$ cat config.mk
export PLATFORM = ihp-sg13g2
export DESIGN_NAME = fig_04b_block_078_z_writeback
export DESIGN_NICKNAME = d
export VERILOG_FILES = /design/src/rtl/gsu_pkg.sv /design/src/rtl/fig_04b_block_078_wb_hold.sv /design/src/rtl/fig_04b_block_078_z_writeback.sv
export SDC_FILE = /design/constraint.sdc
export NUM_CORES = 1
export LEC_CHECK = 0
export BUFFER_PORTS_ARGS = -buffer_cell sg13g2_buf_4
export CAP_MARGIN = 20
export CORE_AREA = 22 22 122 125
export CTS_BUF_LIST = sg13g2_buf_16
export DETAILED_ROUTE_END_ITERATION = 8
export DIE_AREA = 0 0 144 147
export SLEW_MARGIN = 40
export SYNTH_ARGS = -nofsm -noshare
export SYNTH_HDL_FRONTEND = slang
export SYNTH_SLANG_ARGS = --single-unit
export TNS_END_PERCENT = 20
$ cat constraint.sdc
create_clock -name clk -period 1.9 [get_ports clk]
set_clock_uncertainty 0.15 [all_clocks]
set_input_delay 0.38 -clock clk [delete_from_list [all_inputs] [get_ports clk]]
set_output_delay 0.38 -clock clk [all_outputs]
set_load 0.1 [all_outputs]
$ cat src/rtl/gsu_pkg.sv
// Shared GSU definitions: register index type, special register numbers and
// write-back buffer states.
package gsu_pkg;

   typedef logic [3:0] reg_idx_t;

   localparam reg_idx_t REG_R0  = 4'd0;
   localparam reg_idx_t REG_R14 = 4'd14;
   localparam reg_idx_t REG_R15 = 4'd15;

   // StPend: the held write was refused at least once and is still waiting.
   typedef enum logic [0:0] {StIdle, StPend} wb_state_t;

endpackage

$ cat src/rtl/fig_04b_block_078_wb_hold.sv
// One-entry register-file write buffer with ready handshake and R14/R15
// accept pulses.
module fig_04b_block_078_wb_hold
   import gsu_pkg::*;
(
   input  logic        clk,
   input  logic        rst_n,
   input  logic        push,
   input  logic [3:0]  push_addr,
   input  logic [15:0] push_data,
   input  logic        reg_wr_ready,
   output logic        reg_wr_en,
   output logic [3:0]  reg_wr_addr,
   output logic [15:0] reg_wr_data,
   output logic        wb_stall,
   output logic        r14_written,
   output logic        r15_written
);

   wb_state_t   state_q, state_d;
   logic        valid_q, valid_d;
   reg_idx_t    addr_q, addr_d;
   logic [15:0] data_q, data_d;
   logic        accept;
   logic        load;

   always_ff @(posedge clk or negedge rst_n) begin
      if (!rst_n) begin
         state_q <= StIdle;
         valid_q <= 1'b0;
         addr_q  <= REG_R0;
         data_q  <= 16'h0000;
      end else begin
         state_q <= state_d;
         valid_q <= valid_d;
         addr_q  <= addr_d;
         data_q  <= data_d;
      end
   end

   always_comb begin
      accept  = valid_q & reg_wr_ready;
      // A new write loads only into a free slot or one being accepted now;
      // anything offered while stalled or against a refused write is dropped.
      load    = push & (state_q == StIdle) & (~valid_q | reg_wr_ready);
      valid_d = load | (valid_q & ~reg_wr_ready);
      addr_d  = load ? push_addr : addr_q;
      data_d  = load ? push_data : data_q;
      state_d = StIdle;
      if (valid_q && !reg_wr_ready) begin
         state_d = StPend;
      end
   end

   assign reg_wr_en   = valid_q;
   assign reg_wr_addr = addr_q;
   assign reg_wr_data = data_q;
   assign wb_stall    = (state_q == StPend);
   assign r14_written = accept & (addr_q == REG_R14);
   assign r15_written = accept & (addr_q == REG_R15);

endmodule

$ cat src/rtl/fig_04b_block_078_z_writeback.sv
// GSU destination selector: TO/WITH prefix state, MOVE handling and Z-bus
// write-back into the register file through a one-entry buffer.
module fig_04b_block_078_z_writeback
   import gsu_pkg::*;
(
   input  logic        clk,
   input  logic        rst_n,
   input  logic [15:0] zbus,
   input  logic [15:0] y,
   input  logic [3:0]  nib,
   input  logic        to_set,
   input  logic        with_set,
   input  logic        op_done,
   input  logic        wr_req,
   input  logic        reg_wr_ready,
   output logic        reg_wr_en,
   output logic [3:0]  reg_wr_addr,
   output logic [15:0] reg_wr_data,
   output logic [3:0]  dreg,
   output logic        b_flag,
   output logic        r14_written,
   output logic        r15_written,
   output logic        wb_stall
);

   reg_idx_t    dreg_q, dreg_d;
   logic        b_flag_q, b_flag_d;
   logic        move;
   logic        push;
   reg_idx_t    push_addr;
   logic [15:0] push_data;

   always_ff @(posedge clk or negedge rst_n) begin
      if (!rst_n) begin
         dreg_q   <= REG_R0;
         b_flag_q <= 1'b0;
      end else begin
         dreg_q   <= dreg_d;
         b_flag_q <= b_flag_d;
      end
   end

   always_comb begin
      // A completing instruction clears the prefix first, so a TO arriving
      // alongside op_done is a plain TO rather than a MOVE.
      move      = to_set & b_flag_q & ~op_done & ~with_set;
      push      = (op_done & wr_req) | move;
      push_addr = op_done ? dreg_q : nib;
      push_data = op_done ? zbus : y;

      dreg_d    = dreg_q;
      b_flag_d  = b_flag_q;
      if (op_done || move) begin
         dreg_d   = REG_R0;
         b_flag_d = 1'b0;
      end
      if (with_set) begin
         dreg_d   = nib;
         b_flag_d = 1'b1;
      end else if (to_set && !move) begin
         dreg_d   = nib;
      end
   end

   assign dreg   = dreg_q;
   assign b_flag = b_flag_q;

   fig_04b_block_078_wb_hold u_hold (
      .clk          (clk),
      .rst_n        (rst_n),
      .push         (push),
      .push_addr    (push_addr),
      .push_data    (push_data),
      .reg_wr_ready (reg_wr_ready),
      .reg_wr_en    (reg_wr_en),
      .reg_wr_addr  (reg_wr_addr),
      .reg_wr_data  (reg_wr_data),
      .wb_stall     (wb_stall),
      .r14_written  (r14_written),
      .r15_written  (r15_written)
   );

endmodule

---- Yosys cells after proc, flatten, opt, wreduce, memory -nomap -nowiden ----
Index checks and enable logic that the tools add are counted.
storage, ports and cells
  bits in registers ....................... 27
  input bits .............................. 43
  output and inout port bits .............. 29
  word-level logic and storage cells ...... 41
operators by class
  equal/unequal tests ..................... 2
  muxes and demuxes ....................... 8
  bitwise operators ....................... 18
  reduce and logical (&&, ||, !) cells .... 7
operator list
  operator                              number
  16-bit two-way mux                    1
  4-bit two-way mux                     4
  1-bit AND                             10
  4-bit == test, second input constant  2
  1-bit NOT                             5
  1-bit two-way mux                     3
  1-bit bitwise OR                      3
  3-bit nonzero test                    1
  1-bit logical AND                     2
  1-bit zero test                       2
  2-bit nonzero test                    1
  1-bit logical OR                      1

---- Logic depth before layout (Yosys ltp) ----
Gate-level depths: netlist of the first run.
  word-level depth ........................ 7
  mapped depth ............................ 5

---- Modules after synthesis ----
A second synthesis of the first run with hierarchy kept.
unflattened totals
  cells, all modules ...................... 105
  area total of the unflattened synthesis .. 2420.4 µm²
by module, submodules not included
  module                         instances  cells each  area an instance (µm²)  seq. area each (µm²)
  fig_04b_block_078_wb_hold      1          53          1569.5                  1077.8
  fig_04b_block_078_z_writeback  1          52          851.0                   244.9

---- Least setup slack after synthesis of the first run ----
Ideal clock, no wire load.
  path kind ............................... reg2out
  from .................................... register u_hold.addr_q[1] (netlist: u_hold.reg_wr_addr[1])
  to ...................................... output port r14_written
  arrival ................................. 1.425 ns
  required time ........................... 1.370 ns
  slack ................................... -0.055 ns
  cell stages (with the launch flop) ...... 4
  path buffers ............................ 0
  path through ............................ dfrbpq_1 and2_1 nand4_1 nor2_1
on the way
  longest elaborated chain between the ends .. 2
ends and longest elaborated chain
  what                    line                                 text
  from (decl)             fig_04b_block_078_wb_hold.sv:22      reg_idx_t addr_q, addr_d;
  from (signal assigned)  fig_04b_block_078_wb_hold.sv:36      addr_q <= addr_d;
  4-bit == test           fig_04b_block_078_wb_hold.sv:59      assign r14_written = accept & (addr_q == REG_R14);
  1-bit AND               fig_04b_block_078_wb_hold.sv:59
  to (decl)               fig_04b_block_078_z_writeback.sv:21  output logic r14_written,
Every way passes these cells.

---- Worst setup path after layout of the first run ----
  from .................................... input port reg_wr_ready
  to ...................................... output port r14_written
on the way
  longest elaborated chain between the ends .. 2
ends and longest elaborated chain
  what         line                                 text
  from (decl)  fig_04b_block_078_z_writeback.sv:15  input logic reg_wr_ready,
  1-bit AND    fig_04b_block_078_wb_hold.sv:42      accept = valid_q & reg_wr_ready;
  1-bit AND    fig_04b_block_078_wb_hold.sv:59
Every way passes these cells.

==> flow_metrics.env, run 1 <==
export IMPL_required_ns=1.37
export IMPL_io_buffers=71
export IMPL_drc_errors=0
export IMPL_nFillCells=630
export IMPL_utilization_pct=40.8
export IMPL_p_switching_mw=0.897
export IMPL_p_comb_share_pct=37.3
export IMPL_cts_sinks=27
export IMPL_layout_commonest_cell="buf_4"
export IMPL_peakVddDrop_mv=4.89
export IMPL_num_io_pins=72
export IMPL_cap_violations=0
export IMPL_fmax_mhz=681
export IMPL_syn_inst=175
export IMPL_multi_input_area_sq_um=1370
export IMPL_critPathLaunch="reg_wr_ready"
export IMPL_vias=1553
export IMPL_path_clk_slew_ns=0.02
export IMPL_worst_hold_path_type="reg2reg"
export IMPL_hold_buffers=0
export IMPL_ys_seq_area_share_pct=45.4
export IMPL_grt_pass1_vias=1676
export IMPL_finalCritPeriodShare_pct=77.3
export IMPL_setup_ws_ns=0.431
export IMPL_cts_inserted_buffers=5
export IMPL_grt_max_degree=9
export IMPL_cts_root_buf="buf_16"
export IMPL_synth_xor_area_share_pct=0
export IMPL_syn_avg_cell_area_sq_um=16.7
export IMPL_synth_nets=218
export IMPL_holdCritStartpoint="u_hold.reg_wr_data[9]"
export IMPL_yosys_warnings=1
export IMPL_pre_cts_slack_ns=0.341
export IMPL_drive_above_1_share_pct=30.5
export IMPL_cellLeakagePower_nw=410
export IMPL_hpwl_mm=6.37
export IMPL_tns_ns=0
export IMPL_synth_simple_area_share_pct=15.5
export IMPL_cts_setup_buffers=0
export IMPL_critPathMaxFanout=2
export IMPL_power_frac_seq_pct=41.1
export IMPL_core_area_sq_um=10200
export IMPL_htree_levels=2
export IMPL_track_usage_pct=4.96
export IMPL_internal_power_mw=1.61
export IMPL_die_w_um=144
export IMPL_synth_top_area_share_pct=45.4
export IMPL_cts_tree="done"
export IMPL_grt_setup_unrepaired="no"
export IMPL_routed_wl_mm=7.73
export IMPL_die_area_sq_um=21200
export IMPL_rr_startpoint="u_hold.reg_wr_en"
export IMPL_gp_congestion=0.528
export IMPL_synth_area_sq_um=2920
export IMPL_antenna_found_initial=0
export IMPL_drt_iter0_drc=99
export IMPL_ant_nets=0
export IMPL_cp_end_kind="primary output"
export IMPL_wl_per_cell_um=30.2
export IMPL_overflow=0
export IMPL_synth_compound_area_share_pct=19.1
export IMPL_worst_setup_path_type="in2out"
export IMPL_p_sw_share_pct=35.7
export IMPL_max_slew_worst_pin_slew_ns=0.259
export IMPL_tap_cells=0
export IMPL_seqCellArea_sq_um=1320
export IMPL_rows=27
export IMPL_viasPerCell=6.07
export IMPL_worst_endpoint_arrival_ns=0.94
export IMPL_die_y_um=147
export IMPL_status="complete, no violations"
export IMPL_hold_viol_final=0
export IMPL_drv_fanout=0
export IMPL_synth_top_cell_by_area="dfrbpq_1"
export IMPL_first_pass_iters=4
export IMPL_ys_ff_latch=27
export IMPL_final_cell_mix="buf_4, dfrbpq_1, nor2_1"
export IMPL_cts_resized_gates=0
export IMPL_start_util_pct=28.6
export IMPL_synth_comb_area_leader="compound AO/OA/AOI/OAI gates"
export IMPL_startpoint_type="input port"
export IMPL_setup_viol=0
export IMPL_slew_viol_final=0
export IMPL_grt_pass1_wl_mm=11.8
export IMPL_nets=300
export IMPL_p_per_area_nw_per_um2=604
export IMPL_clockBufferDepth=2
export IMPL_synth_area_top_cells="dfrbpq_1, mux2_1, a221oi_1"
export IMPL_antennaDiodeCount=0
export IMPL_synthMuxAreaShare_pct=12.4
export IMPL_finalCriticalPeriod_ns=1.47
export IMPL_max_slew_margin_rel_pct=89.7
export IMPL_synth_cell_types=20
export IMPL_pwr_share_clk_pct=21.7
export IMPL_clock_latency_ns=0.13
export IMPL_areaGrowthSynthToFinish_pct=42.5
## metal layers
layer | vias to the layer above | wire (um) | track usage, %
Metal5 | - | 0 | 0
Metal4 | 0 | 68 | 0
Metal3 | 14 | 3400 | 7.52
Metal2 | 717 | 4260 | 13.1
Metal1 | 822 | - | -
## cells in the mapped netlist
library cell  instances
and2_1                2
nor2b_1               2
inv_1                 7
inv_2                 1
nor2_1               22
buf_1                 8
buf_8                 1
dfrbpq_1             27
nand4_1               1
nor3_1               21
a21o_1                2
a21oi_2               1
a21oi_1              20
nand2_1               5
buf_2                 4
buf_4                 4
o21ai_1               5
nand2b_1              2
a221oi_1             20
mux2_1               20
## state kept, by name (all words and copies together), names as in the netlist
signal / cells
b_flag: 1
dreg: 4
u_hold.reg_wr_addr: 4
u_hold.reg_wr_data: 16
u_hold.reg_wr_en: 1
u_hold.wb_stall: 1
## cell families after synthesis
| kind of cell | count (synthesis) |
|---|---|
| and+or+nand+nor | 55 |
| muxes | 20 |
| buffers and inverters | 25 |
| AOI/OAI and AO/OA | 48 |
| DFF | 27 |
## critical path, cell delays in order
cell and delay [ns]:
buf_4 0.07, and2_1 0.08, nand4_1 0.14, nor2_1 0.09
buf_4 0.18
## power groups by stage
stage	combinational, mW	sequential, mW	clock, mW
5_1_grt	0.976	1.05	0.566
3_3_place_gp	0.937	1.03	0
4_1_cts	0.945	1.03	0.550
6_report	0.936	1.03	0.544
3_5_place_dp	0.942	1.04	0
2_1_floorplan	0.180	1.50	0
## final timing paths
kind / to / slack, ns / cells past startpoint
worst min register to register: u_hold.reg_wr_data[9] / 0.15 / 2
worst min-delay path: u_hold.reg_wr_data[9] / 0.15 / 2
max in group asynchronous: u_hold.reg_wr_data[4] / 0.91 / 3
worst max register to register: u_hold.reg_wr_data[0] / 0.58 / 5
worst max-delay path: r14_written / 0.43 / 5
min in group asynchronous: u_hold.reg_wr_data[11] / 0.30 / 1
## metrics by stage
step / hold slack (ns) / total power [mW] / instance area [sq um] / instances
floorplan: 0.311 / 1.68 / 2920 / 175
global placement: 0.140 / 1.97 / 3920 / 250
detailed placement: 0.144 / 1.98 / 3920 / 250
CTS: 0.154 / 2.53 / 4150 / 256
global route: 0.165 / 2.59 / 4150 / 256
finish: 0.152 / 2.51 / 4150 / 256
## final cells by class
cell class | count | share of cell area, %
Clock inverter | 1 | 0.131
Inverter | 8 | 1.09
Sequential cell | 27 | 31.8
Clock buffer | 5 | 5.46
Multi-Input combinational cell | 123 | 33.0
Timing Repair Buffer | 92 | 28.5
Power figures use the tool's default switching activity.
==> inputs of run 2 (changes only) <==
==> constraint.sdc (replaced) <==
create_clock -name clk -period 1.4 [get_ports clk]
set_clock_uncertainty 0.15 [all_clocks]
set_input_delay 0.28 -clock clk [delete_from_list [all_inputs] [get_ports clk]]
set_output_delay 0.28 -clock clk [all_outputs]
set_load 0.1 [all_outputs]
==> flow_metrics.env, run 2 (synthesis gave the netlist of run 1 again) <==
export IMPL_status="complete, no violations"
export IMPL_viasPerCell=6.03
export IMPL_reg2reg_slack_ns=0.26
export IMPL_max_slew_worst_pin_slew_ns=0.267
export IMPL_drt_iter0_drc=58
export IMPL_wl_metal3_mm=3.39
export IMPL_rows=27
export IMPL_gp_congestion=0.527
export IMPL_grt_max_degree=9
export IMPL_drc_errors=0
export IMPL_clock_latency_ns=0.14
export IMPL_crit_path_max_incr_delay_ns=0.19
export IMPL_fmax_mhz=764
export IMPL_start_util_pct=28.6
export IMPL_pwr_share_clk_pct=21.6
export IMPL_grt_pass1_vias=1636
export IMPL_hold_buffers=0
export IMPL_worst_path_buf_inv=2
export IMPL_finalCriticalPeriod_ns=1.31
export IMPL_cap_violations=0
export IMPL_grt_setup_unrepaired="no"
export IMPL_cts_resized_gates=0
export IMPL_slew_viol_final=0
export IMPL_path_delay_family="simple AND/OR/NAND/NOR gates"
export IMPL_use_metal4_pct=0
export IMPL_p_sw_share_pct=35.6
export IMPL_hpwl_mm=6.38
export IMPL_internal_power_mw=2.21
export IMPL_p_comb_share_pct=37.4
export IMPL_tap_cells=0
export IMPL_core_area_sq_um=10200
export IMPL_cts_tree="done"
export IMPL_routed_wl_mm=7.61
export IMPL_cpMostUsedCell="buf_4"
export IMPL_max_slew_margin_rel_pct=89.3
export IMPL_nFillCells=644
export IMPL_worst_endpoint_arrival_ns=0.88
export IMPL_worstPathCellList="buf_4 -> and2_1 -> nand4_1 -> nor2_2 -> buf_4"
export IMPL_cellLeakagePower_nw=403
export IMPL_num_io_pins=72
export IMPL_ant_nets=0
export IMPL_htree_levels=2
export IMPL_worst_hold_path_type="reg2reg"
export IMPL_cp_depth=5
export IMPL_overflow=0
export IMPL_p_per_area_nw_per_um2=807
export IMPL_startpoint_type="input port"
export IMPL_nets=308
export IMPL_cts_inserted_buffers=5
export IMPL_power_mw=3.43
export IMPL_clockBufferDepth=2
export IMPL_metal2_usage_pct=12.5
export IMPL_layout_commonest_cell="buf_4"
export IMPL_die_area_sq_um=21200
export IMPL_cts_root_buf="buf_16"
export IMPL_required_ns=0.97
export IMPL_r2r_cells=4
export IMPL_wl_per_cell_um=28.6
export IMPL_cts_setup_buffers=0
export IMPL_metal2_length_mm=4.11
export IMPL_cp_end_kind="primary output"
export IMPL_first_pass_iters=4
export IMPL_io_buffers=71
export IMPL_path_clk_slew_ns=0.02
export IMPL_worst_setup_path_type="in2out"
export IMPL_antennaDiodeCount=0
export IMPL_hold_viol_final=0
export IMPL_finalCritPeriodShare_pct=93.5
export IMPL_p_switching_mw=1.22
export IMPL_grt_pass1_wl_mm=11.3
export IMPL_grtUsagemetal3_pct=7.58
export IMPL_drive_above_1_share_pct=33.5
export IMPL_die_w_um=144
export IMPL_power_frac_seq_pct=41.0
export IMPL_tns_ns=0
export IMPL_drv_fanout=0
export IMPL_cp_slowest_cell="nand4_1"
export IMPL_areaGrowthSynthToFinish_pct=45.7
export IMPL_track_usage_pct=4.85
export IMPL_critPathMaxFanout=2
export IMPL_peakVddDrop_mv=4.58
export IMPL_final_cell_mix="buf_4, buf_1, dfrbpq_1"
export IMPL_cts_sinks=27
export IMPL_busiest_layer="Metal2"
export IMPL_wl_metal4_um=115
export IMPL_largest_reg_flops=16
export IMPL_utilization_pct=41.7
export IMPL_die_y_um=147
export IMPL_vias=1604
export IMPL_antenna_found_initial=0
export IMPL_setup_viol=0
export IMPL_whs_path_depth=2
run 2: cell count changes in the layout (fill, tap and decap cells not counted), sizes merged:
cell  delta
buf      +8
inv      +2
run 2: path summary, 6_finish.rpt:
path                               from               endpoint
setup reg to reg                 b_flag  u_hold.reg_wr_addr[0]
hold / removal                  dreg[0]                dreg[0]
setup / recovery           reg_wr_ready            r15_written
hold reg to reg                 dreg[0]                dreg[0]
min in group asynchronous         rst_n  u_hold.reg_wr_data[1]
max in group asynchronous         rst_n  u_hold.reg_wr_data[5]
run 2: worst min-delay path, delay by kind of cell, from the launching register on:
| kind | cells | cell delay [ns] |
|---|---|---|
| AO/OA/AOI/OAI | 1 | 0.04 |
| flip-flops | 1 | 0.19 |
| AND/OR/NAND/NOR | 1 | 0.04 |
run 2: final cells by class:
class | count | area [sq um] | area share (%)
flip-flops and latches | 27 | 1330 | 31.3
repair buffers | 100 | 1250 | 29.4
inverters | 8 | 45.4 | 1.07
clock buffers | 5 | 227 | 5.34
clock inverters | 3 | 16.3 | 0.384
multi-input cells | 123 | 1380 | 32.5
run 2: metrics by stage:
step | setup WS (ns) | std cells | hold slack, ns | instance area [sq um]
after floorplan | -0.0498 | 175 | 0.211 | 2930
after global placement | 0.0980 | 258 | 0.137 | 4000
after detailed placement | 0.0751 | 258 | 0.145 | 4000
after CTS | 0.0712 | 266 | 0.153 | 4250
after global routing | 0.0134 | 266 | 0.160 | 4250
final | 0.0915 | 266 | 0.148 | 4250
run 2: power groups by stage:
stage	sequential (mW)	combinational, mW	clock [mW]
finish	1.40	1.28	0.741
detailed placement	1.41	1.29	0
CTS	1.41	1.29	0.754
global placement	1.41	1.28	0
floorplan	2.04	0.245	0
global route	1.42	1.34	0.775
run 2: routing by layer:
| metal | vias up | share of wire (%) |
|---|---|---|
| Metal5 | - | 0 |
| Metal4 | 0 | 1.5 |
| Metal3 | 20 | 45 |
| Metal2 | 739 | 54 |
| Metal1 | 845 | - |
==> inputs of run 3 (changes only) <==
==> constraint.sdc (replaced) <==
create_clock -name clk -period 1.6 [get_ports clk]
set_clock_uncertainty 0.15 [all_clocks]
set_input_delay 0.32 -clock clk [delete_from_list [all_inputs] [get_ports clk]]
set_output_delay 0.32 -clock clk [all_outputs]
set_load 0.1 [all_outputs]
==> flow_metrics.env, run 3 (synthesis gave the netlist of run 1 again) <==
export IMPL_die_w_um=144
export IMPL_peakVddDrop_mv=5.89
export IMPL_max_slew_margin_rel_pct=90.0
export IMPL_largest_reg_flops=16
export IMPL_nets=306
export IMPL_crit_path_max_incr_delay_ns=0.19
export IMPL_internal_power_mw=1.92
export IMPL_worst_setup_path_type="in2out"
export IMPL_gp_congestion=0.562
export IMPL_p_switching_mw=1.07
export IMPL_critPathLaunch="reg_wr_ready"
export IMPL_tns_ns=0
export IMPL_cts_tree="done"
export IMPL_critPathMaxFanout=2
export IMPL_num_io_pins=72
export IMPL_grt_pass1_wl_mm=11.6
export IMPL_holdWs_ns=0.147
export IMPL_slew_viol_final=0
export IMPL_viasPerCell=5.97
export IMPL_hold_buffers=0
export IMPL_io_buffers=71
export IMPL_worst_hold_path_type="reg2reg"
export IMPL_hold_viol_final=0
export IMPL_overflow=0
export IMPL_power_frac_seq_pct=40.9
export IMPL_cts_resized_gates=0
export IMPL_pwr_share_clk_pct=21.6
export IMPL_reg2reg_slack_ns=0.43
export IMPL_r2r_cells=4
export IMPL_fmax_mhz=722
export IMPL_rr_startpoint="b_flag"
export IMPL_finalCriticalPeriod_ns=1.39
export IMPL_wl_per_cell_um=29.2
export IMPL_grt_pass1_vias=1690
export IMPL_max_slew_worst_pin_slew_ns=0.250
export IMPL_antennaDiodeCount=0
export IMPL_cts_inserted_buffers=5
export IMPL_die_y_um=147
export IMPL_cts_setup_buffers=0
export IMPL_drv_fanout=0
export IMPL_clock_latency_ns=0.13
export IMPL_core_area_sq_um=10200
export IMPL_rows=27
export IMPL_p_sw_share_pct=35.8
export IMPL_ant_nets=0
export IMPL_drc_errors=0
export IMPL_start_util_pct=28.6
export IMPL_finalCritPeriodShare_pct=86.6
export IMPL_clockBufferDepth=2
export IMPL_grt_max_degree=9
export IMPL_critPathCapture="r15_written"
export IMPL_final_cell_mix="buf_4, dfrbpq_1, buf_1"
export IMPL_nFillCells=627
export IMPL_cp_end_kind="primary output"
export IMPL_die_area_sq_um=21200
export IMPL_drive_above_1_share_pct=31.3
export IMPL_layout_commonest_cell="buf_4"
export IMPL_cp_slowest_cell="nand4_1"
export IMPL_cellLeakagePower_nw=406
export IMPL_dpl_cell_area_sq_um=3980
export IMPL_first_pass_iters=4
export IMPL_antenna_found_initial=0
export IMPL_setup_viol=0
export IMPL_path_clk_slew_ns=0.02
export IMPL_areaGrowthSynthToFinish_pct=44.4
export IMPL_cts_sinks=27
export IMPL_startpoint_type="input port"
export IMPL_grt_setup_unrepaired="no"
export IMPL_p_comb_share_pct=37.5
export IMPL_cpMostUsedCell="buf_4"
export IMPL_routed_wl_mm=7.65
export IMPL_final_area_sq_um=4210
export IMPL_htree_levels=2
export IMPL_p_per_area_nw_per_um2=711
export IMPL_drt_iter0_drc=66
export IMPL_status="complete, no violations"
export IMPL_hpwl_mm=6.32
export IMPL_worstPathCellList="buf_4 -> and2_1 -> nand4_1 -> nor2_2 -> buf_4"
export IMPL_tap_cells=0
export IMPL_required_ns=1.13
export IMPL_track_usage_pct=4.96
export IMPL_worst_endpoint_arrival_ns=0.92
export IMPL_cts_root_buf="buf_16"
export IMPL_cap_violations=0
export IMPL_r2r_end="u_hold.reg_wr_data[9]"
export IMPL_vias=1564
run 3: cell types whose count changed in the layout (fill, tap and decap cells not counted):
cell and delta:
inv_1 -2, dfrbpq_1 +3, dfrbpq_2 -3, buf_1 +2
buf_2 -4
run 3: per-stage QoR:
step / util (%) / total power [mW] / setup slack [ns] / instances
floorplan: - / 1.99 / 0.000799 / 175
finish: 41.3 / 2.99 / 0.215 / 262
global placement: 39.0 / 2.35 / 0.229 / 256
CTS: 41.3 / 3.01 / 0.208 / 262
global route: 41.3 / 3.09 / 0.172 / 262
detailed placement: 39.0 / 2.36 / 0.203 / 256
run 3: worst min-delay path by stage:
stage / startpoint / endpoint / slack [ns] / depth (start not counted)
6_report: dreg[3] / dreg[3] / 0.15 / 2
5_1_grt: dreg[1] / dreg[1] / 0.16 / 2
4_1_cts: dreg[1] / dreg[1] / 0.15 / 2
3_5_place_dp: dreg[1] / dreg[1] / 0.14 / 2
3_3_place_gp: dreg[2] / dreg[2] / 0.14 / 2
2_1_floorplan: to_set / b_flag / 0.25 / 1
run 3: power groups by stage:
| stage | clock (mW) | sequential (mW) | combinational (mW) |
|---|---|---|---|
| floorplan | 0 | 1.78 | 0.214 |
| global placement | 0 | 1.23 | 1.12 |
| detailed placement | 0 | 1.23 | 1.13 |
| CTS | 0.654 | 1.23 | 1.13 |
| global route | 0.680 | 1.24 | 1.17 |
| finish | 0.647 | 1.22 | 1.12 |
run 3: layout make-up:
class,count,area [sq um],share of cell area [%]
multi-input combinational,123,1380,32.8
sequential,27,1320,31.5
clock inverter,1,5.44,0.129
inverter,8,45.4,1.08
clock buffer,5,227,5.39
timing repair buffer,98,1230,29.2
run 3: layer usage:
layer,wire length [um],global-route usage (%),vias up
Metal5,0,0,-
Metal1,-,-,836
Metal4,76,0,0
Metal2,4370,13.3,718
Metal3,3210,7.39,10
run 3: worst max-delay path, delay by kind of cell:
| family | cells | cell delay (ns) |
|---|---|---|
| buffers and inverters | 2 | 0.24 |
| AND/OR/NAND/NOR | 3 | 0.36 |
